This design was run with a modified .lib file in place of the original IHP SG13G2 PDK's. Gate delays, capacitances and power were changed (see the excerpt below), so these are not the results of the original IHP SG13G2. The PDK's .lef, .gds and wire RC files are unchanged.

--- src/rtl/tcam_ctrl_pkg.sv ---
// Shared types and constants for the tcam7x64 rule controller.
// Optional priority encoding of search results is enabled by TCAM_PRIO_ENC_EN.
package tcam_ctrl_pkg;

    localparam int KEY_W  = 7;
    localparam int ID_W   = 6;
    localparam int ROWS   = 128;
    localparam int HALF_W = 32;

    // Request opcodes; encoding 3 is reserved and handled as a search.
    typedef enum logic [1:0] {
        OP_SEARCH = 2'd0,
        OP_WRITE  = 2'd1,
        OP_ERASE  = 2'd2
    } op_e;

    typedef enum logic [2:0] {
        IDLE   = 3'd0,
        S_RD   = 3'd1,
        S_WAIT = 3'd2,
        W_RD   = 3'd3,
        W_WAIT = 3'd4,
        W_WR   = 3'd5,
        RSP    = 3'd6
    } state_e;

    // Value of one rule's bit in key row 'row': a ternary rule matches the
    // row when every cared-about bit agrees; erasing clears the bit everywhere.
    function automatic logic rule_bit(input logic [KEY_W-1:0] row,
                                      input logic [KEY_W-1:0] key,
                                      input logic [KEY_W-1:0] mask,
                                      input logic             erase);
        return erase ? 1'b0 : (((row ^ key) & ~mask) == '0);
    endfunction

endpackage

--- src/rtl/tcam_prio_enc64.sv ---
// 64-bit combinational priority encoder: reports whether any bit is set and
// the index of the lowest set bit. Only used when TCAM_PRIO_ENC_EN is defined.
module tcam_prio_enc64 (
    input  logic [63:0] in_vec,
    output logic        hit,
    output logic [5:0]  idx
);

    // Scan from the top down so the lowest set bit is the last one to win.
    always_comb begin
        hit = |in_vec;
        idx = '0;
        for (int i = 63; i >= 0; i--) begin
            if (in_vec[i]) begin
                idx = 6'(i);
            end
        end
    end

endmodule

--- src/rtl/tcam_rule_ctrl.sv ---
// Request front-end for one tcam7x64 block. Searches are a single SRAM read;
// rule writes and erases sweep all 128 key rows with read-modify-write.
// Define TCAM_PRIO_ENC_EN to register hit / lowest-index alongside the match
// vector; otherwise rsp_hit_o and rsp_idx_o are constant 0.
module tcam_rule_ctrl
    import tcam_ctrl_pkg::*;
#(
    parameter int RD_LAT = 1
) (
    input  logic        clk_i,
    input  logic        rst_i,
    input  logic        req_valid_i,
    output logic        req_ready_o,
    input  logic [1:0]  req_op_i,
    input  logic [6:0]  req_key_i,
    input  logic [6:0]  req_mask_i,
    input  logic [5:0]  req_id_i,
    output logic        rsp_valid_o,
    input  logic        rsp_ready_i,
    output logic [1:0]  rsp_op_o,
    output logic [63:0] rsp_match_o,
    output logic        rsp_hit_o,
    output logic [5:0]  rsp_idx_o,
    output logic        tcam_csb_o,
    output logic        tcam_web_o,
    output logic [3:0]  tcam_wmask_o,
    output logic [7:0]  tcam_addr_o,
    output logic [31:0] tcam_wdata_o,
    input  logic [63:0] tcam_rdata_i
);

    // Last value of the read-latency counter before read data is valid.
    localparam logic [1:0] WAIT_LAST = 2'(RD_LAT - 1);

    state_e             state;
    logic [1:0]         op_reg;
    logic [KEY_W-1:0]   key_reg;
    logic [KEY_W-1:0]   mask_reg;
    logic [ID_W-1:0]    id_reg;
    logic [KEY_W-1:0]   row_reg;
    logic [1:0]         wait_cnt;

    logic               req_is_sweep;
    logic               rd_done;
    logic               search_capture;
    logic               sweep_done;
    logic [HALF_W-1:0]  rd_half;
    logic               new_bit;
    logic [HALF_W-1:0]  merged;

    assign req_ready_o    = (state == IDLE);
    assign req_is_sweep   = (req_op_i == OP_WRITE) || (req_op_i == OP_ERASE);
    assign rd_done        = (wait_cnt == WAIT_LAST);
    assign search_capture = (state == S_WAIT) && rd_done;
    assign sweep_done     = (state == W_WR) && (row_reg == 7'(ROWS - 1));

    // Rebuild the selected half-word with only this rule's bit replaced.
    always_comb begin
        rd_half = id_reg[5] ? tcam_rdata_i[63:32] : tcam_rdata_i[31:0];
        new_bit = rule_bit(row_reg, key_reg, mask_reg, op_reg == OP_ERASE);
        merged  = rd_half;
        merged[id_reg[4:0]] = new_bit;
    end

    // Main sequencer: request capture, SRAM port sequencing and response hold.
    always_ff @(posedge clk_i or posedge rst_i) begin
        if (rst_i) begin
            state        <= IDLE;
            op_reg       <= '0;
            key_reg      <= '0;
            mask_reg     <= '0;
            id_reg       <= '0;
            row_reg      <= '0;
            wait_cnt     <= '0;
            rsp_valid_o  <= 1'b0;
            rsp_op_o     <= '0;
            rsp_match_o  <= '0;
            tcam_csb_o   <= 1'b1;
            tcam_web_o   <= 1'b1;
            tcam_wmask_o <= '0;
            tcam_addr_o  <= '0;
            tcam_wdata_o <= '0;
        end else begin
            // The SRAM is deselected unless a state below issues an access.
            tcam_csb_o <= 1'b1;
            tcam_web_o <= 1'b1;
            case (state)
                IDLE: begin
                    if (req_valid_i) begin
                        op_reg     <= req_op_i;
                        key_reg    <= req_key_i;
                        mask_reg   <= req_mask_i;
                        id_reg     <= req_id_i;
                        rsp_op_o   <= req_op_i;
                        row_reg    <= '0;
                        tcam_csb_o <= 1'b0;
                        if (req_is_sweep) begin
                            tcam_addr_o <= 8'h00;
                            state       <= W_RD;
                        end else begin
                            tcam_addr_o <= {1'b0, req_key_i};
                            state       <= S_RD;
                        end
                    end
                end
                S_RD: begin
                    wait_cnt <= '0;
                    state    <= S_WAIT;
                end
                S_WAIT: begin
                    if (search_capture) begin
                        rsp_match_o <= tcam_rdata_i;
                        rsp_valid_o <= 1'b1;
                        state       <= RSP;
                    end else begin
                        wait_cnt <= wait_cnt + 2'd1;
                    end
                end
                W_RD: begin
                    wait_cnt <= '0;
                    state    <= W_WAIT;
                end
                W_WAIT: begin
                    if (rd_done) begin
                        tcam_csb_o   <= 1'b0;
                        tcam_web_o   <= 1'b0;
                        tcam_addr_o  <= {id_reg[5], row_reg};
                        tcam_wmask_o <= 4'b0001 << id_reg[4:3];
                        tcam_wdata_o <= merged;
                        state        <= W_WR;
                    end else begin
                        wait_cnt <= wait_cnt + 2'd1;
                    end
                end
                W_WR: begin
                    if (sweep_done) begin
                        rsp_match_o <= '0;
                        rsp_valid_o <= 1'b1;
                        state       <= RSP;
                    end else begin
                        row_reg     <= row_reg + 7'd1;
                        tcam_csb_o  <= 1'b0;
                        tcam_addr_o <= {1'b0, row_reg + 7'd1};
                        state       <= W_RD;
                    end
                end
                RSP: begin
                    if (rsp_ready_i) begin
                        rsp_valid_o <= 1'b0;
                        state       <= IDLE;
                    end
                end
                default: state <= IDLE;
            endcase
        end
    end

`ifdef TCAM_PRIO_ENC_EN
    logic       enc_hit;
    logic [5:0] enc_idx;
    logic       hit_reg;
    logic [5:0] idx_reg;

    tcam_prio_enc64 u_prio_enc (
        .in_vec (tcam_rdata_i),
        .hit    (enc_hit),
        .idx    (enc_idx)
    );

    // Hit and index are captured on the same edge as the match vector.
    always_ff @(posedge clk_i or posedge rst_i) begin
        if (rst_i) begin
            hit_reg <= 1'b0;
            idx_reg <= '0;
        end else if (search_capture) begin
            hit_reg <= enc_hit;
            idx_reg <= enc_idx;
        end else if (sweep_done) begin
            hit_reg <= 1'b0;
            idx_reg <= '0;
        end
    end

    assign rsp_hit_o = hit_reg;
    assign rsp_idx_o = idx_reg;
`else
    assign rsp_hit_o = 1'b0;
    assign rsp_idx_o = '0;
`endif

endmodule

--- config.mk ---
export PLATFORM = ihp-sg13g2
export DESIGN_NAME = tcam_rule_ctrl
export DESIGN_NICKNAME = d
export VERILOG_FILES = /design/src/rtl/tcam_ctrl_pkg.sv /design/src/rtl/tcam_prio_enc64.sv /design/src/rtl/tcam_rule_ctrl.sv
export SDC_FILE = /design/constraint.sdc
export NUM_CORES = 1
export LEC_CHECK = 0
export BUFFER_PORTS_ARGS = -buffer_cell sg13g2_buf_2
export CORE_MARGIN = 25
export CORE_UTILIZATION = 45
export DETAILED_ROUTE_END_ITERATION = 10
export HOLD_SLACK_MARGIN = 0.15
export LIB_FILES = /design/modified/sg13g2_stdcell_typ_1p20V_25C.lib
export PLACE_DENSITY_LB_ADDON = 0.12
export SLEW_MARGIN = 40
export SYNTH_ARGS = -nofsm -noshare
export SYNTH_HDL_FRONTEND = slang
export SYNTH_SLANG_ARGS = --single-unit
--- constraint.sdc ---
create_clock -name clk_i -period 3.8 [get_ports clk_i]
set_clock_uncertainty 0.05 [all_clocks]
set_input_delay 0.38 -clock clk_i [delete_from_list [all_inputs] [get_ports clk_i]]
set_output_delay 0.38 -clock clk_i [all_outputs]
set_load 0.01 [all_outputs]
--- ihp-sg13g2_excerpts/config.mk ---
# Excerpt of ihp-sg13g2/config.mk
# The design's config.mk overrides what is set with ?=.
export DONT_USE_CELLS += \
sg13g2_lgcp_1 \
sg13g2_sighold \
sg13g2_slgcp_1 \
sg13g2_dfrbp_2
export MIN_ROUTING_LAYER    ?= Metal2
export MAX_ROUTING_LAYER    ?= Metal5
--- ihp-sg13g2_excerpts/tech.lef ---
# Excerpt of ihp-sg13g2/lef/sg13g2_tech.lef
LAYER Metal2
  TYPE ROUTING ;
  DIRECTION VERTICAL ;
  PITCH 0.48 ;
  WIDTH 0.20 ;
END Metal2
LAYER Metal3
  TYPE ROUTING ;
  DIRECTION HORIZONTAL ;
  PITCH 0.42 ;
  WIDTH 0.20 ;
END Metal3
LAYER Metal4
  TYPE ROUTING ;
  DIRECTION VERTICAL ;
  PITCH 0.48 ;
  WIDTH 0.20 ;
END Metal4
LAYER Metal5
  TYPE ROUTING ;
  DIRECTION HORIZONTAL ;
  PITCH 0.42 ;
  WIDTH 0.20 ;
END Metal5
# Excerpt of ihp-sg13g2/lef/sg13g2_stdcell.lef
SITE CoreSite
  CLASS CORE ;
  SIZE 0.48 BY 3.78 ;
END CoreSite
--- ihp-sg13g2_excerpts/setRC.tcl ---
# Excerpt of ihp-sg13g2/setRC.tcl
# kohm/um and pF/um, for estimates until the routed wires are extracted.
set_layer_rc -layer Metal2 -resistance 2.53519E-03 -capacitance 1.69121E-04
set_layer_rc -layer Metal3 -resistance 1.54329E-03 -capacitance 1.82832E-04
set_layer_rc -layer Metal4 -resistance 6.31424E-04 -capacitance 1.66454E-04
set_layer_rc -layer Metal5 -resistance 6.84051E-04 -capacitance 8.57431E-05
set_wire_rc -signal -resistance 2.07259E-03 -capacitance 1.73072E-04
set_wire_rc -clock -resistance 2.48603E-03 -capacitance 1.44812E-04
--- ihp-sg13g2_excerpts/modified/cells.lib ---
/* modified .lib (not the original values) */
/* Excerpt of the modified library that the flow read. It holds, for a selection of cell families,
   the type with the most total area after synthesis (run 1). It also covers part of the worst setup
   path after synthesis (run 1). Some of that path's arcs have their delay table, with only the
   index points near the path's slews and loads. Where several tables fit an arc's edges, the
   slowest sets its delay; tables that set no delay on this path are left out. The other tables are
   samples, cut to their first index points. Everything else is left out. */
/* /design/modified/sg13g2_stdcell_typ_1p20V_25C.lib (modified) */
library (sg13g2_stdcell_typ_1p20V_25C) {
  delay_model : table_lookup;
  capacitive_load_unit (1,pf);
  leakage_power_unit : "1pW";
  time_unit : "1ns";
  voltage_unit : "1V";
  nom_voltage : 1.2;
  power_lut_template (POWER_7x7ds1) {
    variable_1 : input_transition_time;
    variable_2 : total_output_net_capacitance;
  }
  lu_table_template (TIMING_DELAY_7x7ds1) {
    variable_1 : input_net_transition;
    variable_2 : total_output_net_capacitance;
  }
  power_lut_template (passive_POWER_7x1ds1) {
    variable_1 : input_transition_time;
  }
  cell (sg13g2_a221oi_1) {
    area : 14.5152;
    cell_leakage_power : 232.048;
    pin (Y) {
      direction : "output";
      function : "!((A1*A2)+(B1*B2)+C1)";
      timing () {
        related_pin : "A1";
        timing_sense : negative_unate;
        timing_type : combinational;
        when : "(A2 * B1 * !B2 * !C1)";
        cell_rise (TIMING_DELAY_7x7ds1) {
          index_1 ("0.0186, 0.0966, 0.174");
          index_2 ("0.001, 0.0234, 0.039");
          values ( \
            "0.0832962, 0.239733, 0.347038", \
            "0.105407, 0.263484, 0.371056", \
            "0.120753, 0.281387, 0.389188" \
          );
        }
      }
    }
    pin (A1) {
      direction : "input";
      capacitance : 0.00296655;
    }
    pin (A2) {
      direction : "input";
      capacitance : 0.00300247;
    }
    pin (B1) {
      direction : "input";
      capacitance : 0.00292453;
    }
    pin (B2) {
      direction : "input";
      capacitance : 0.00302059;
    }
    pin (C1) {
      direction : "input";
      capacitance : 0.0028559;
    }
  }
  cell (sg13g2_and4_1) {
    area : 14.5152;
    cell_leakage_power : 293.184;
    pin (X) {
      direction : "output";
      function : "(A*B*C*D)";
      timing () {
        related_pin : "A";
        timing_sense : positive_unate;
        timing_type : combinational;
        cell_rise (TIMING_DELAY_7x7ds1) {
          index_1 ("0.0186, 0.0966");
          index_2 ("0.001, 0.0234");
          values ( \
            "0.0625807, 0.108158", \
            "0.079123, 0.125077" \
          );
        }
      }
    }
    pin (A) {
      direction : "input";
      capacitance : 0.00215649;
    }
    pin (B) {
      direction : "input";
      capacitance : 0.00227117;
    }
    pin (C) {
      direction : "input";
      capacitance : 0.00226698;
    }
    pin (D) {
      direction : "input";
      capacitance : 0.00227423;
    }
  }
  cell (sg13g2_buf_4) {
    area : 14.5152;
    pin (X) {
      direction : "output";
      function : "A";
      timing () {
        related_pin : "A";
        timing_sense : positive_unate;
        timing_type : combinational;
        cell_rise (TIMING_DELAY_7x7ds1) {
          index_1 ("0.0186, 0.0966, 0.174");
          index_2 ("0.001, 0.0936, 0.156");
          values ( \
            "0.0503125, 0.103995, 0.135251", \
            "0.079919, 0.134441, 0.165534", \
            "0.100869, 0.157147, 0.18812" \
          );
        }
      }
    }
    pin (A) {
      direction : "input";
      capacitance : 0.00377619;
    }
  }
  cell (sg13g2_buf_8) {
    area : 23.5872;
    cell_leakage_power : 928.205;
    pin (X) {
      direction : "output";
      function : "A";
    }
    pin (A) {
      direction : "input";
      capacitance : 0.0087371;
    }
  }
  cell (sg13g2_dfrbpq_1) {
    area : 48.9888;
    cell_leakage_power : 969.98;
    pin (Q) {
      direction : "output";
      function : "IQ";
      timing () {
        related_pin : "CLK";
        timing_sense : non_unate;
        timing_type : rising_edge;
        cell_rise (TIMING_DELAY_7x7ds1) {
          index_1 ("0.0186, 0.0966");
          index_2 ("0.001, 0.0234, 0.039");
          values ( \
            "0.146933, 0.208263, 0.24898", \
            "0.18225, 0.24412, 0.284946" \
          );
        }
      }
    }
    pin (CLK) {
      direction : "input";
      capacitance : 0.0025758;
      internal_power () {
        rise_power (passive_POWER_7x1ds1) {
          index_1 ("0.0186, 0.0966, 0.174");
          values ( \
            "0.0156865, 0.0151379, 0.0151754" \
          );
        }
      }
    }
    pin (D) {
      direction : "input";
      capacitance : 0.00132025;
    }
    pin (RESET_B) {
      direction : "input";
      capacitance : 0.00473059;
    }
    ff (IQ,IQN) {
      clear : "RESET_B'";
      clocked_on : "CLK";
      next_state : "D";
    }
  }
  cell (sg13g2_inv_1) {
    area : 5.4432;
    cell_leakage_power : 107.105;
    pin (Y) {
      direction : "output";
      function : "!(A)";
      timing () {
        related_pin : "A";
        timing_sense : negative_unate;
        timing_type : combinational;
        cell_rise (TIMING_DELAY_7x7ds1) {
          index_1 ("0.0186, 0.0966, 0.174");
          index_2 ("0.001, 0.0234");
          values ( \
            "0.0195365, 0.0806521", \
            "0.0378417, 0.12101", \
            "0.0469863, 0.152978" \
          );
        }
      }
    }
    pin (A) {
      direction : "input";
      capacitance : 0.00246601;
    }
  }
  cell (sg13g2_mux2_1) {
    area : 18.144;
    cell_leakage_power : 411.386;
    pin (X) {
      direction : "output";
      function : "(!S*A0)+(S*A1)";
      timing () {
        related_pin : "S";
        timing_sense : negative_unate;
        timing_type : combinational;
        when : "(A0 * !A1)";
        cell_fall (TIMING_DELAY_7x7ds1) {
          index_1 ("0.0186, 0.0966, 0.174");
          index_2 ("0.001, 0.0234");
          values ( \
            "0.103955, 0.153513", \
            "0.128994, 0.178498", \
            "0.14495, 0.194365" \
          );
        }
      }
      internal_power () {
        related_pin : "S";
        rise_power (POWER_7x7ds1) {
          index_1 ("0.0186, 0.0966, 0.174");
          index_2 ("0.001, 0.0234");
          values ( \
            "0.00953061, 0.00993024", \
            "0.0094347, 0.00981407", \
            "0.00940194, 0.00970697" \
          );
        }
      }
    }
    pin (A0) {
      direction : "input";
      capacitance : 0.00286397;
    }
    pin (A1) {
      direction : "input";
      capacitance : 0.00297115;
    }
    pin (S) {
      direction : "input";
      capacitance : 0.00520182;
    }
  }
  cell (sg13g2_nand2_1) {
    area : 7.2576;
    cell_leakage_power : 164.929;
    pin (Y) {
      direction : "output";
      function : "!(A*B)";
      timing () {
        related_pin : "A";
        timing_sense : negative_unate;
        timing_type : combinational;
        cell_rise (TIMING_DELAY_7x7ds1) {
          index_1 ("0.0186, 0.0966");
          index_2 ("0.001, 0.0234, 0.039");
          values ( \
            "0.0124949, 0.0477732, 0.0715528", \
            "0.0240381, 0.0712321, 0.0958601" \
          );
        }
      }
    }
    pin (A) {
      direction : "input";
      capacitance : 0.00282821;
    }
    pin (B) {
      direction : "input";
      capacitance : 0.00291856;
    }
  }
  cell (sg13g2_nor2_1) {
    area : 7.2576;
    cell_leakage_power : 116.093;
    pin (Y) {
      direction : "output";
      function : "!(A+B)";
      timing () {
        related_pin : "B";
        timing_sense : negative_unate;
        timing_type : combinational;
        cell_fall (TIMING_DELAY_7x7ds1) {
          index_1 ("0.0186, 0.0966");
          index_2 ("0.001, 0.0234, 0.039");
          values ( \
            "0.0188673, 0.0634169, 0.0930615", \
            "0.037149, 0.103012, 0.135184" \
          );
        }
      }
    }
    pin (A) {
      direction : "input";
      capacitance : 0.0031319;
    }
    pin (B) {
      direction : "input";
      capacitance : 0.00300663;
    }
  }
  cell (sg13g2_nor2b_1) {
    area : 9.072;
    pin (Y) {
      direction : "output";
      function : "!(A+!B_N)";
      timing () {
        related_pin : "B_N";
        timing_sense : positive_unate;
        timing_type : combinational;
        cell_rise (TIMING_DELAY_7x7ds1) {
          index_1 ("0.0186, 0.0966, 0.174");
          index_2 ("0.001, 0.0234");
          values ( \
            "0.0618259, 0.174751", \
            "0.0906689, 0.203807", \
            "0.109211, 0.222504" \
          );
        }
      }
    }
    pin (A) {
      direction : "input";
      capacitance : 0.00301118;
    }
    pin (B_N) {
      direction : "input";
      capacitance : 0.00233391;
    }
  }
  cell (sg13g2_o21ai_1) {
    area : 9.072;
    cell_leakage_power : 268.477;
    pin (Y) {
      direction : "output";
      function : "!((A1+A2)*B1)";
      timing () {
        related_pin : "A1";
        timing_sense : negative_unate;
        timing_type : combinational;
        cell_rise (TIMING_DELAY_7x7ds1) {
          index_1 ("0.0186, 0.0966, 0.174");
          index_2 ("0.001, 0.0234, 0.039");
          values ( \
            "0.0380997, 0.127467, 0.188661", \
            "0.0543485, 0.145938, 0.207293", \
            "0.0649139, 0.161746, 0.223325" \
          );
        }
      }
      internal_power () {
        related_pin : "B1";
        rise_power (POWER_7x7ds1) {
          index_1 ("0.0186, 0.0966, 0.174");
          index_2 ("0.001, 0.0234, 0.039");
          values ( \
            "0.00186423, 0.00242956, 0.00242117", \
            "0.00169541, 0.00216974, 0.00221264", \
            "0.00185863, 0.00201051, 0.0021606" \
          );
        }
      }
    }
    pin (A1) {
      direction : "input";
      capacitance : 0.00306811;
    }
    pin (A2) {
      direction : "input";
      capacitance : 0.00303995;
    }
    pin (B1) {
      direction : "input";
      capacitance : 0.00292076;
    }
  }
  cell (sg13g2_or2_1) {
    area : 9.072;
    cell_leakage_power : 182.683;
    pin (X) {
      direction : "output";
      function : "(A+B)";
      timing () {
        related_pin : "A";
        timing_sense : positive_unate;
        timing_type : combinational;
        cell_rise (TIMING_DELAY_7x7ds1) {
          index_1 ("0.0186, 0.0966, 0.174");
          index_2 ("0.001, 0.0234, 0.039");
          values ( \
            "0.035511, 0.0770748, 0.104438", \
            "0.0589242, 0.100818, 0.128214", \
            "0.0740231, 0.116464, 0.143835" \
          );
        }
      }
    }
    pin (A) {
      direction : "input";
      capacitance : 0.00232062;
    }
    pin (B) {
      direction : "input";
      capacitance : 0.00215929;
    }
  }
  cell (sg13g2_tielo) {
    area : 7.2576;
    cell_leakage_power : 82.7226;
    pin (L_LO) {
      direction : "output";
      function : "0";
    }
  }
  cell (sg13g2_xor2_1) {
    area : 14.5152;
    cell_leakage_power : 358.545;
    pin (X) {
      direction : "output";
      function : "(A^B)";
      timing () {
        related_pin : "A";
        timing_sense : non_unate;
        timing_type : combinational;
        cell_rise (TIMING_DELAY_7x7ds1) {
          index_1 ("0.0186, 0.0966, 0.174");
          index_2 ("0.001, 0.0234, 0.039");
          values ( \
            "0.0434574, 0.141094, 0.207964", \
            "0.0646313, 0.165588, 0.232676", \
            "0.077589, 0.186206, 0.253856" \
          );
        }
      }
    }
    pin (A) {
      direction : "input";
      capacitance : 0.00442386;
    }
    pin (B) {
      direction : "input";
      capacitance : 0.00395442;
    }
  }
}
(results with the modified .lib)
The excerpt's cells in the synthesized netlist (run 1)
- instances and area (cell type ; number ; area of all instances (µm²)):
    dfrbpq_1 ; 145 ; 7103.4
    mux2_1 ; 47 ; 852.8
    o21ai_1 ; 92 ; 834.6
    a221oi_1 ; 49 ; 711.2
    nand2_1 ; 85 ; 616.9
    inv_1 ; 99 ; 538.9
    buf_8 ; 14 ; 330.2
    nor2_1 ; 40 ; 290.3
    xor2_1 ; 14 ; 203.2
    nor2b_1 ; 22 ; 199.6
    buf_4 ; 7 ; 101.6
    and4_1 ; 3 ; 43.5
    or2_1 ; 3 ; 27.2
    tielo ; 1 ; 7.3
    types not in the excerpt (20) ; 122 ; 1168.2
    all cells ; 743 ; 13028.9

Slew, load and delay along the worst setup path after synthesis (run 1)
OpenSTA, ideal clock, no wires.
- kind: input to register
- input arrival: 0.3800 ns
- arc by arc (cell type ; timing arc ; transitions ; slew at the input (ns) ; output load (pF) ; cell delay (ns) ; output arrival (ns)):
    nor2b_1 ; B_N to Y ; rise to rise ; 0.0000 ; 0.0061 ; 0.0807 ; 0.4607
    nor2_1 ; B to Y ; rise to fall ; 0.0592 ; 0.0090 ; 0.0483 ; 0.5090
    a221oi_1 ; A1 to Y ; fall to rise ; 0.0363 ; 0.0039 ; 0.1089 ; 0.6179
    buf_4 ; A to X ; rise to rise ; 0.0928 ; 0.0433 ; 0.1034 ; 0.7213
    mux2_1 ; S to X ; rise to fall ; 0.0435 ; 0.0013 ; 0.1127 ; 0.8340
- arrival: 0.8340 ns
- data required time: 3.6382 ns
- setup slack: 2.8043 ns

(results with the modified .lib)
==> results of run 1 <==
## per-layer routing
metal	vias to the layer above	global-route usage	routed length (um)
Metal5	-	0	7
Metal4	3	0.0008193	683
Metal3	99	0.1600	16290
Metal2	2920	0.2007	15950
Metal1	3158	-	-
## layout make-up
type,instances,area (um^2)
flip-flops and latches,145,7103
multi-input cells,433,4600
fillers,1555,11860
repair buffers,279,2393
tie cells,7,50.80
clock buffers,64,1640
inverters,99,538.9
## placed cells by master, fill, tap and decap left out
cell / instances
sg13g2_buf_1: 76
sg13g2_nand2b_1: 8
sg13g2_nand3b_1: 5
sg13g2_nand4_1: 3
sg13g2_nor2b_2: 1
sg13g2_inv_1: 99
sg13g2_and2_1: 2
sg13g2_xnor2_1: 2
sg13g2_nor3_2: 4
sg13g2_nand2_1: 85
sg13g2_a221oi_1: 49
sg13g2_or2_1: 3
sg13g2_nand3_1: 12
sg13g2_nor4_2: 1
sg13g2_a22oi_1: 7
sg13g2_nand2_2: 1
sg13g2_o21ai_1: 92
sg13g2_nor4_1: 1
sg13g2_a21oi_1: 7
sg13g2_or3_1: 1
sg13g2_nor2_2: 1
sg13g2_buf_8: 33
sg13g2_and3_1: 1
sg13g2_mux2_1: 47
sg13g2_xor2_1: 14
sg13g2_nor3_1: 19
sg13g2_buf_2: 218
sg13g2_dfrbpq_1: 145
sg13g2_a21o_1: 2
sg13g2_nor2b_1: 22
sg13g2_nor2_1: 40
sg13g2_tielo: 7
sg13g2_buf_16: 16
sg13g2_and4_1: 3
## path summary, 6_finish.rpt
path / endpoint / slack (ns) / cells after the start
setup reg to reg: rsp_match_o[30]$_DFFE_PP0P_ / 2.32 / 9
min in group asynchronous: tcam_wdata_o[22]$_DFFE_PP0P_ / 0.36 / 2
max in group asynchronous: mask_reg[1]$_DFFE_PP0P_ / 2.49 / 8
hold reg to reg: tcam_wmask_o[1]$_DFFE_PP0P_ / 0.19 / 2
setup / recovery: rsp_match_o[30]$_DFFE_PP0P_ / 2.32 / 9
hold / removal: rsp_match_o[4]$_DFFE_PP0P_ / 0.19 / 3
## cells by family after synthesis
group           after synthesis  share of synthesized area
compound gates              157                     0.1313
other cells                   1                  0.0005570
mux                          47                    0.06545
flops                       145                     0.5452
xor+xnor                     16                    0.01783
buf+inv                     164                     0.1012
simple gates                213                     0.1384
## cell usage after synthesis (all sizes together)
cell type,instances,area (um^2)
a21o,2,25.40
a21oi,7,63.50
a221oi,49,711.2
a22oi,7,75.94
and2,2,18.14
and3,1,12.70
and4,3,43.55
buf,65,780.2
dfrbpq,145,7103
inv,99,538.9
mux2,47,852.8
nand2,86,627.8
nand2b,8,72.58
nand3,12,108.9
nand3b,5,63.50
nand4,3,32.66
nor2,41,301.2
nor2b,23,212.3
nor3,23,237.7
nor4,2,32.66
o21ai,92,834.6
or2,3,27.22
or3,1,12.70
tielo,1,7.258
xnor2,2,29.03
xor2,14,203.2
## per-stage QoR
stage,total power [mW],instance area [um^2],utilization,hold slack (ns),cells
global placement,6.817,14690,0.5211,0.1795,963
finish,8.973,16330,0.5793,0.1883,1027
detailed placement,6.872,14690,0.5211,0.1866,963
floorplan,6.052,13070,-,0.1852,749
CTS,9.011,16330,0.5793,0.1541,1027
global route,9.348,16330,0.5793,0.1565,1027
## power groups by stage
stage | clock (mW) | sequential (mW) | combinational, mW
after floorplan | 0 | 4.64 | 1.41
after global placement | 0 | 4.61 | 2.20
after detailed placement | 0 | 4.62 | 2.25
after CTS | 2.14 | 4.62 | 2.26
after global routing | 2.21 | 4.67 | 2.47
final | 2.13 | 4.61 | 2.23
## critical path: stages, from the launching register on
cell and delay (ns):
sg13g2_dfrbpq_1 0.23, sg13g2_nand2b_1 0.07, sg13g2_nor4_2 0.26, sg13g2_buf_1 0.16
sg13g2_buf_1 0.13, sg13g2_buf_1 0.12, sg13g2_buf_1 0.12, sg13g2_buf_1 0.13
sg13g2_nand2_1 0.05, sg13g2_o21ai_1 0.03
==> metrics, run 1 <==
max-capacitance violation count=0; number of global-route vias before repair=6736; post-CTS setup buffers=0; clock insertion delay at the later pin of the skew report=0.25 ns; overall track demand over capacity in global routing=0.08948; WL final=32.93 mm; RR Startpoint=state[1]$_DFFE_PP0P_; die area=48470 um^2; number of sinks on the clock net=145; Pwr Density=549.6 nW/um^2; pin count of the biggest net entering global routing=17; RSZ-0062 raised after global routing=no; remaining max-slew budget at the tightest pin=0.8629; critical hold path startpoint=tcam_rdata_i[4]; worst slack after detailed placement=2.218 ns; number of iterations in the first detailed-routing pass=4; residual antenna-violating net count after detailed routing=0; CP Data Required Time=3.88 ns; gate count after technology mapping=743; number of top-level pins=211; post-synthesis instance area=13030 um^2; root buffer cell=sg13g2_buf_8; clock slew seen by the registers of the worst setup and hold paths=0.02 ns; CTS tree=done; max-fanout violation count=1; setup TNS=0 ns; count of yosys warnings during synthesis=1; first-pass GRT wire length=48.50 mm; endpoint kind of the worst setup timing path=flip-flop; Final Cycle Share=0.3899; total half-perimeter wirelength after legalization and detailed placement=26.51 mm; type of origin of the critical path=flip-flop; Slew @ Worst Pin=0.3437 ns; launching element of the worst setup path=state[1]$_DFFE_PP0P_; chip height=220.2 um; global route overflow=0; outcome=finished, violations left; maximum operating frequency=675.0 MHz; power dissipated by switching net loads=1.990 mW; violation count after the first detailed-routing iteration=264; Residual DRC=0; violated checks=fanout limit; count of state elements after synthesis=145; Switching Share=0.2218; number of buffers added by the clock tree synthesis step=49; Distinct cells, synth=34; fraction of the yosys area taken by sequential cells=0.5452; Top reg by flops=rsp_match_o; worst vdd rail ir drop=7.677 mV; cts-stage hold buffer count=0; average via count per standard cell=6.018; Min-Delay Path Class=in2reg; average cell area after synthesis=17.54 um^2; placer's final routability congestion estimate=0.6027; count of H-tree levels built during CTS=5; fin worst setup slack=2.319 ns; Wirelength per Cell=32.06 um; sequential cell fraction of total power=0.514; effective utilization at floorplan=0.4623; Largest register FFs=64; data arrival time of the critical path=1.57 ns; Internal Dissipation=6.982 mW; Max Root-Sink Buffers=3; # setup viols final=0; diodes inserted=0; die span in x=220.2 um; nets=1104; ratio of cells with drive above 1 in the final layout=0.2678; leakage dissipation=1252 nW; Final Critical Period=1.481 ns; antenna violations before repair=0; Fin. Hold Viols=0; final slew viol count=0; largest registers=rsp_match_o (64), tcam_wdata_o (32), tcam_addr_o (8); Setup CP Type=reg2reg; Comb power frac=0.249; area growth from synthesis to final layout=25.30%; cell row count=44; standard cell core area=28180 um^2; Resized Gates After CTS=0; Well Taps=0; vias=6180; worst-path maximum fanout=8; buffers added on ports=203; relative contribution of the clock network to total power=0.237
Note: power is estimated with default switching activity, not from simulation.
==> inputs of run 2 (changes only) <==
==> constraint.sdc (replaced) <==
create_clock -name clk_i -period 1.2 [get_ports clk_i]
set_clock_uncertainty 0.05 [all_clocks]
set_input_delay 0.12 -clock clk_i [delete_from_list [all_inputs] [get_ports clk_i]]
set_output_delay 0.12 -clock clk_i [all_outputs]
set_load 0.01 [all_outputs]
(results with the modified .lib)
==> run 2 against run 1 <==
The flow still finishes with violations (fanout limit). Sequential power grew to 3.2 times the previous value. Critical endpoint is now tcam_wdata_o[17]$_DFFE_PP0P_. Clock-buffer cell count is the same. Sequential share of layout area fell by 4.2 points. Wire length is 8.8% higher. Largest cell class unchanged. Fmax is 35% higher. Flip-flop and latch count did not move. First-iteration DRC count is 33% higher.
==> metrics, run 2 (synthesis results as in run 1) <==
Slew @ Worst Pin=0.2986 ns (-0.04511 ns); chip height=220.2 um (unchanged); worst vdd rail ir drop=19.28 mV (+150%); setup TNS=0 ns (unchanged); commonest non-fill, non-tap cells in the layout=227 x sg13g2_buf_2, 145 x sg13g2_dfrbpq_1, 98 x sg13g2_inv_1; Worst Hold Path Cells=2 (-1); average via count per standard cell=5.914 (-1.7%); Residual DRC=0 (unchanged); global route overflow=0 (unchanged); RSZ-0062 raised after global routing=no; cell row count=44 (unchanged); violated checks=fanout limit; number of iterations in the first detailed-routing pass=4 (unchanged); endpoint kind of the worst setup timing path=flip-flop; violation count after the first detailed-routing iteration=352 (+33%); relative contribution of the clock network to total power=0.232 (-0.005); buffers added on ports=203 (unchanged); number of buffers added by the clock tree synthesis step=49 (unchanged); Min-Delay Path Class=reg2reg; root buffer cell=sg13g2_buf_8; final slew viol count=0 (unchanged); leakage dissipation=1168 nW (-6.7%); clock insertion delay at the later pin of the skew report=0.25 ns (about the same); pin count of the biggest net entering global routing=17 (unchanged); maximum operating frequency=909.2 MHz (+35%); largest registers=rsp_match_o (64), tcam_wdata_o (32), tcam_addr_o (8); total half-perimeter wirelength after legalization and detailed placement=27.04 mm (+2.0%); antenna violations before repair=0 (unchanged); CTS tree=done; Final Critical Period=1.100 ns (-0.3816 ns); most common cell after layout, fill and taps aside=sg13g2_buf_2; diodes inserted=0 (unchanged); max-capacitance violation count=0 (unchanged); remaining max-slew budget at the tightest pin=0.8809 (+0.01799); die span in x=220.2 um (unchanged); worst-case hold slack=0.1761 ns (-0.01217 ns); placer's final routability congestion estimate=0.6024 (about the same); Wirelength per Cell=31.39 um (-2.1%); first-pass GRT wire length=53.04 mm (+9.4%); type of origin of the critical path=flip-flop; clock slew seen by the registers of the worst setup and hold paths=0.02 ns (about the same); overall track demand over capacity in global routing=0.09770 (+0.008218); total power=29.11 mW (+220%); Inst Count DP=985 (+2.3%); count of H-tree levels built during CTS=5 (unchanged); die area=48470 um^2 (unchanged); number of sinks on the clock net=145 (unchanged); Switching Share=0.2243 (+0.002518); vias=6748 (+9.2%); max-fanout violation count=1 (unchanged); final non-filler cell total=1141 (+11%); ratio of cells with drive above 1 in the final layout=0.2568 (-0.01098); worst-path maximum fanout=8 (unchanged); Max Root-Sink Buffers=3 (unchanged); nets=1218 (+10%); # setup viols final=0 (unchanged); effective utilization at floorplan=0.4623 (unchanged); Internal Dissipation=22.58 mW (+220%); Comb power frac=0.267 (+0.018); number of top-level pins=211 (unchanged); power dissipated by switching net loads=6.529 mW (+230%); area growth from synthesis to final layout=38.64%; data arrival time of the critical path=1.17 ns (-0.40 ns); Largest register FFs=64 (unchanged); Setup CP Type=reg2reg; outcome=finished, violations left; Top reg by flops=rsp_match_o; Well Taps=0 (unchanged); Reg2Reg Depth=5 (-4); CP Data Required Time=1.27 ns (-2.61 ns); standard cell core area=28180 um^2 (unchanged); Final Cycle Share=0.9165 (+0.5267); residual antenna-violating net count after detailed routing=0 (unchanged); number of global-route vias before repair=7077 (+5.1%); Fin. Hold Viols=0 (unchanged); WL final=35.82 mm (+8.8%); Pwr Density=1611 nW/um^2 (+190%); sequential cell fraction of total power=0.501 (-0.013)
[run 2: cell types whose count changed in the layout (fill, tap and decap cells not counted), moves of 3 or more]
| cell | delta |
|---|---|
| sg13g2_dlygate4sd3_1 | +89 |
| sg13g2_buf_1 | +9 |
| sg13g2_buf_2 | +9 |
| sg13g2_buf_4 | +4 |
| sg13g2_buf_8 | +3 |
[run 2: stage by stage]
stage | area [um^2] | util | worst slack (ns)
2_1_floorplan | 13080 | - | 0.2845
3_3_place_gp | 14920 | 0.5296 | 0.1232
3_5_place_dp | 14930 | 0.5298 | 0.08365
4_1_cts | 18020 | 0.6396 | 0.08172
5_1_grt | 18060 | 0.6410 | 0.03281
6_report | 18060 | 0.6410 | 0.1002
[run 2: area by class of cell]
class / count / area (um^2)
Multi-Input combinational cell: 433 / 4603
Inverter: 99 / 544.3
Sequential cell: 145 / 7103
Clock buffer: 64 / 1640
Tie cell: 7 / 50.80
Timing Repair Buffer: 393 / 4122
Fill cell: 1370 / 10120
[run 2: routing by layer]
| metal | wire, um | track usage |
|---|---|---|
| Metal2 | 18050 | 0.2348 |
| Metal3 | 16680 | 0.1623 |
| Metal4 | 1087 | 0.001183 |
| Metal5 | 0 | 0 |
[run 2: critical path, cell delays in order, from the launching register on]
cell,delay (ns)
sg13g2_dfrbpq_1,0.26
sg13g2_xor2_1,0.12
sg13g2_a22oi_1,0.06
sg13g2_and4_1,0.10
sg13g2_nor3_2,0.26
sg13g2_a221oi_1,0.12
[run 2: final timing paths]
kind	startpoint	slack, ns	to
worst min register to register	tcam_wmask_o[2]$_DFFE_PP0P_	0.18	tcam_wmask_o[2]$_DFFE_PP0P_
worst max register to register	row_reg[5]$_DFFE_PP0P_	0.10	tcam_wdata_o[17]$_DFFE_PP0P_
worst max-delay path	row_reg[5]$_DFFE_PP0P_	0.10	tcam_wdata_o[17]$_DFFE_PP0P_
min in group asynchronous	rst_i	0.37	rsp_match_o[22]$_DFFE_PP0P_
max in group asynchronous	rst_i	0.45	rsp_match_o[61]$_DFFE_PP0P_
worst min-delay path	tcam_wmask_o[2]$_DFFE_PP0P_	0.18	tcam_wmask_o[2]$_DFFE_PP0P_
[run 2: what timing repair did]
item,4_1_cts,5_1_grt
setup buffers,0,3
setup endpoints to repair,0,5
hold buffers,89,0
hold endpoints to repair,144,0
resized for setup,0,1
[run 2: power groups by stage]
stage	sequential [mW]	clock, mW	combinational (mW)
2_1_floorplan	14.6	0	4.46
3_3_place_gp	14.6	0	7.36
3_5_place_dp	14.6	0	7.48
4_1_cts	14.6	6.77	7.73
5_1_grt	14.8	7.02	8.51
6_report	14.6	6.74	7.78
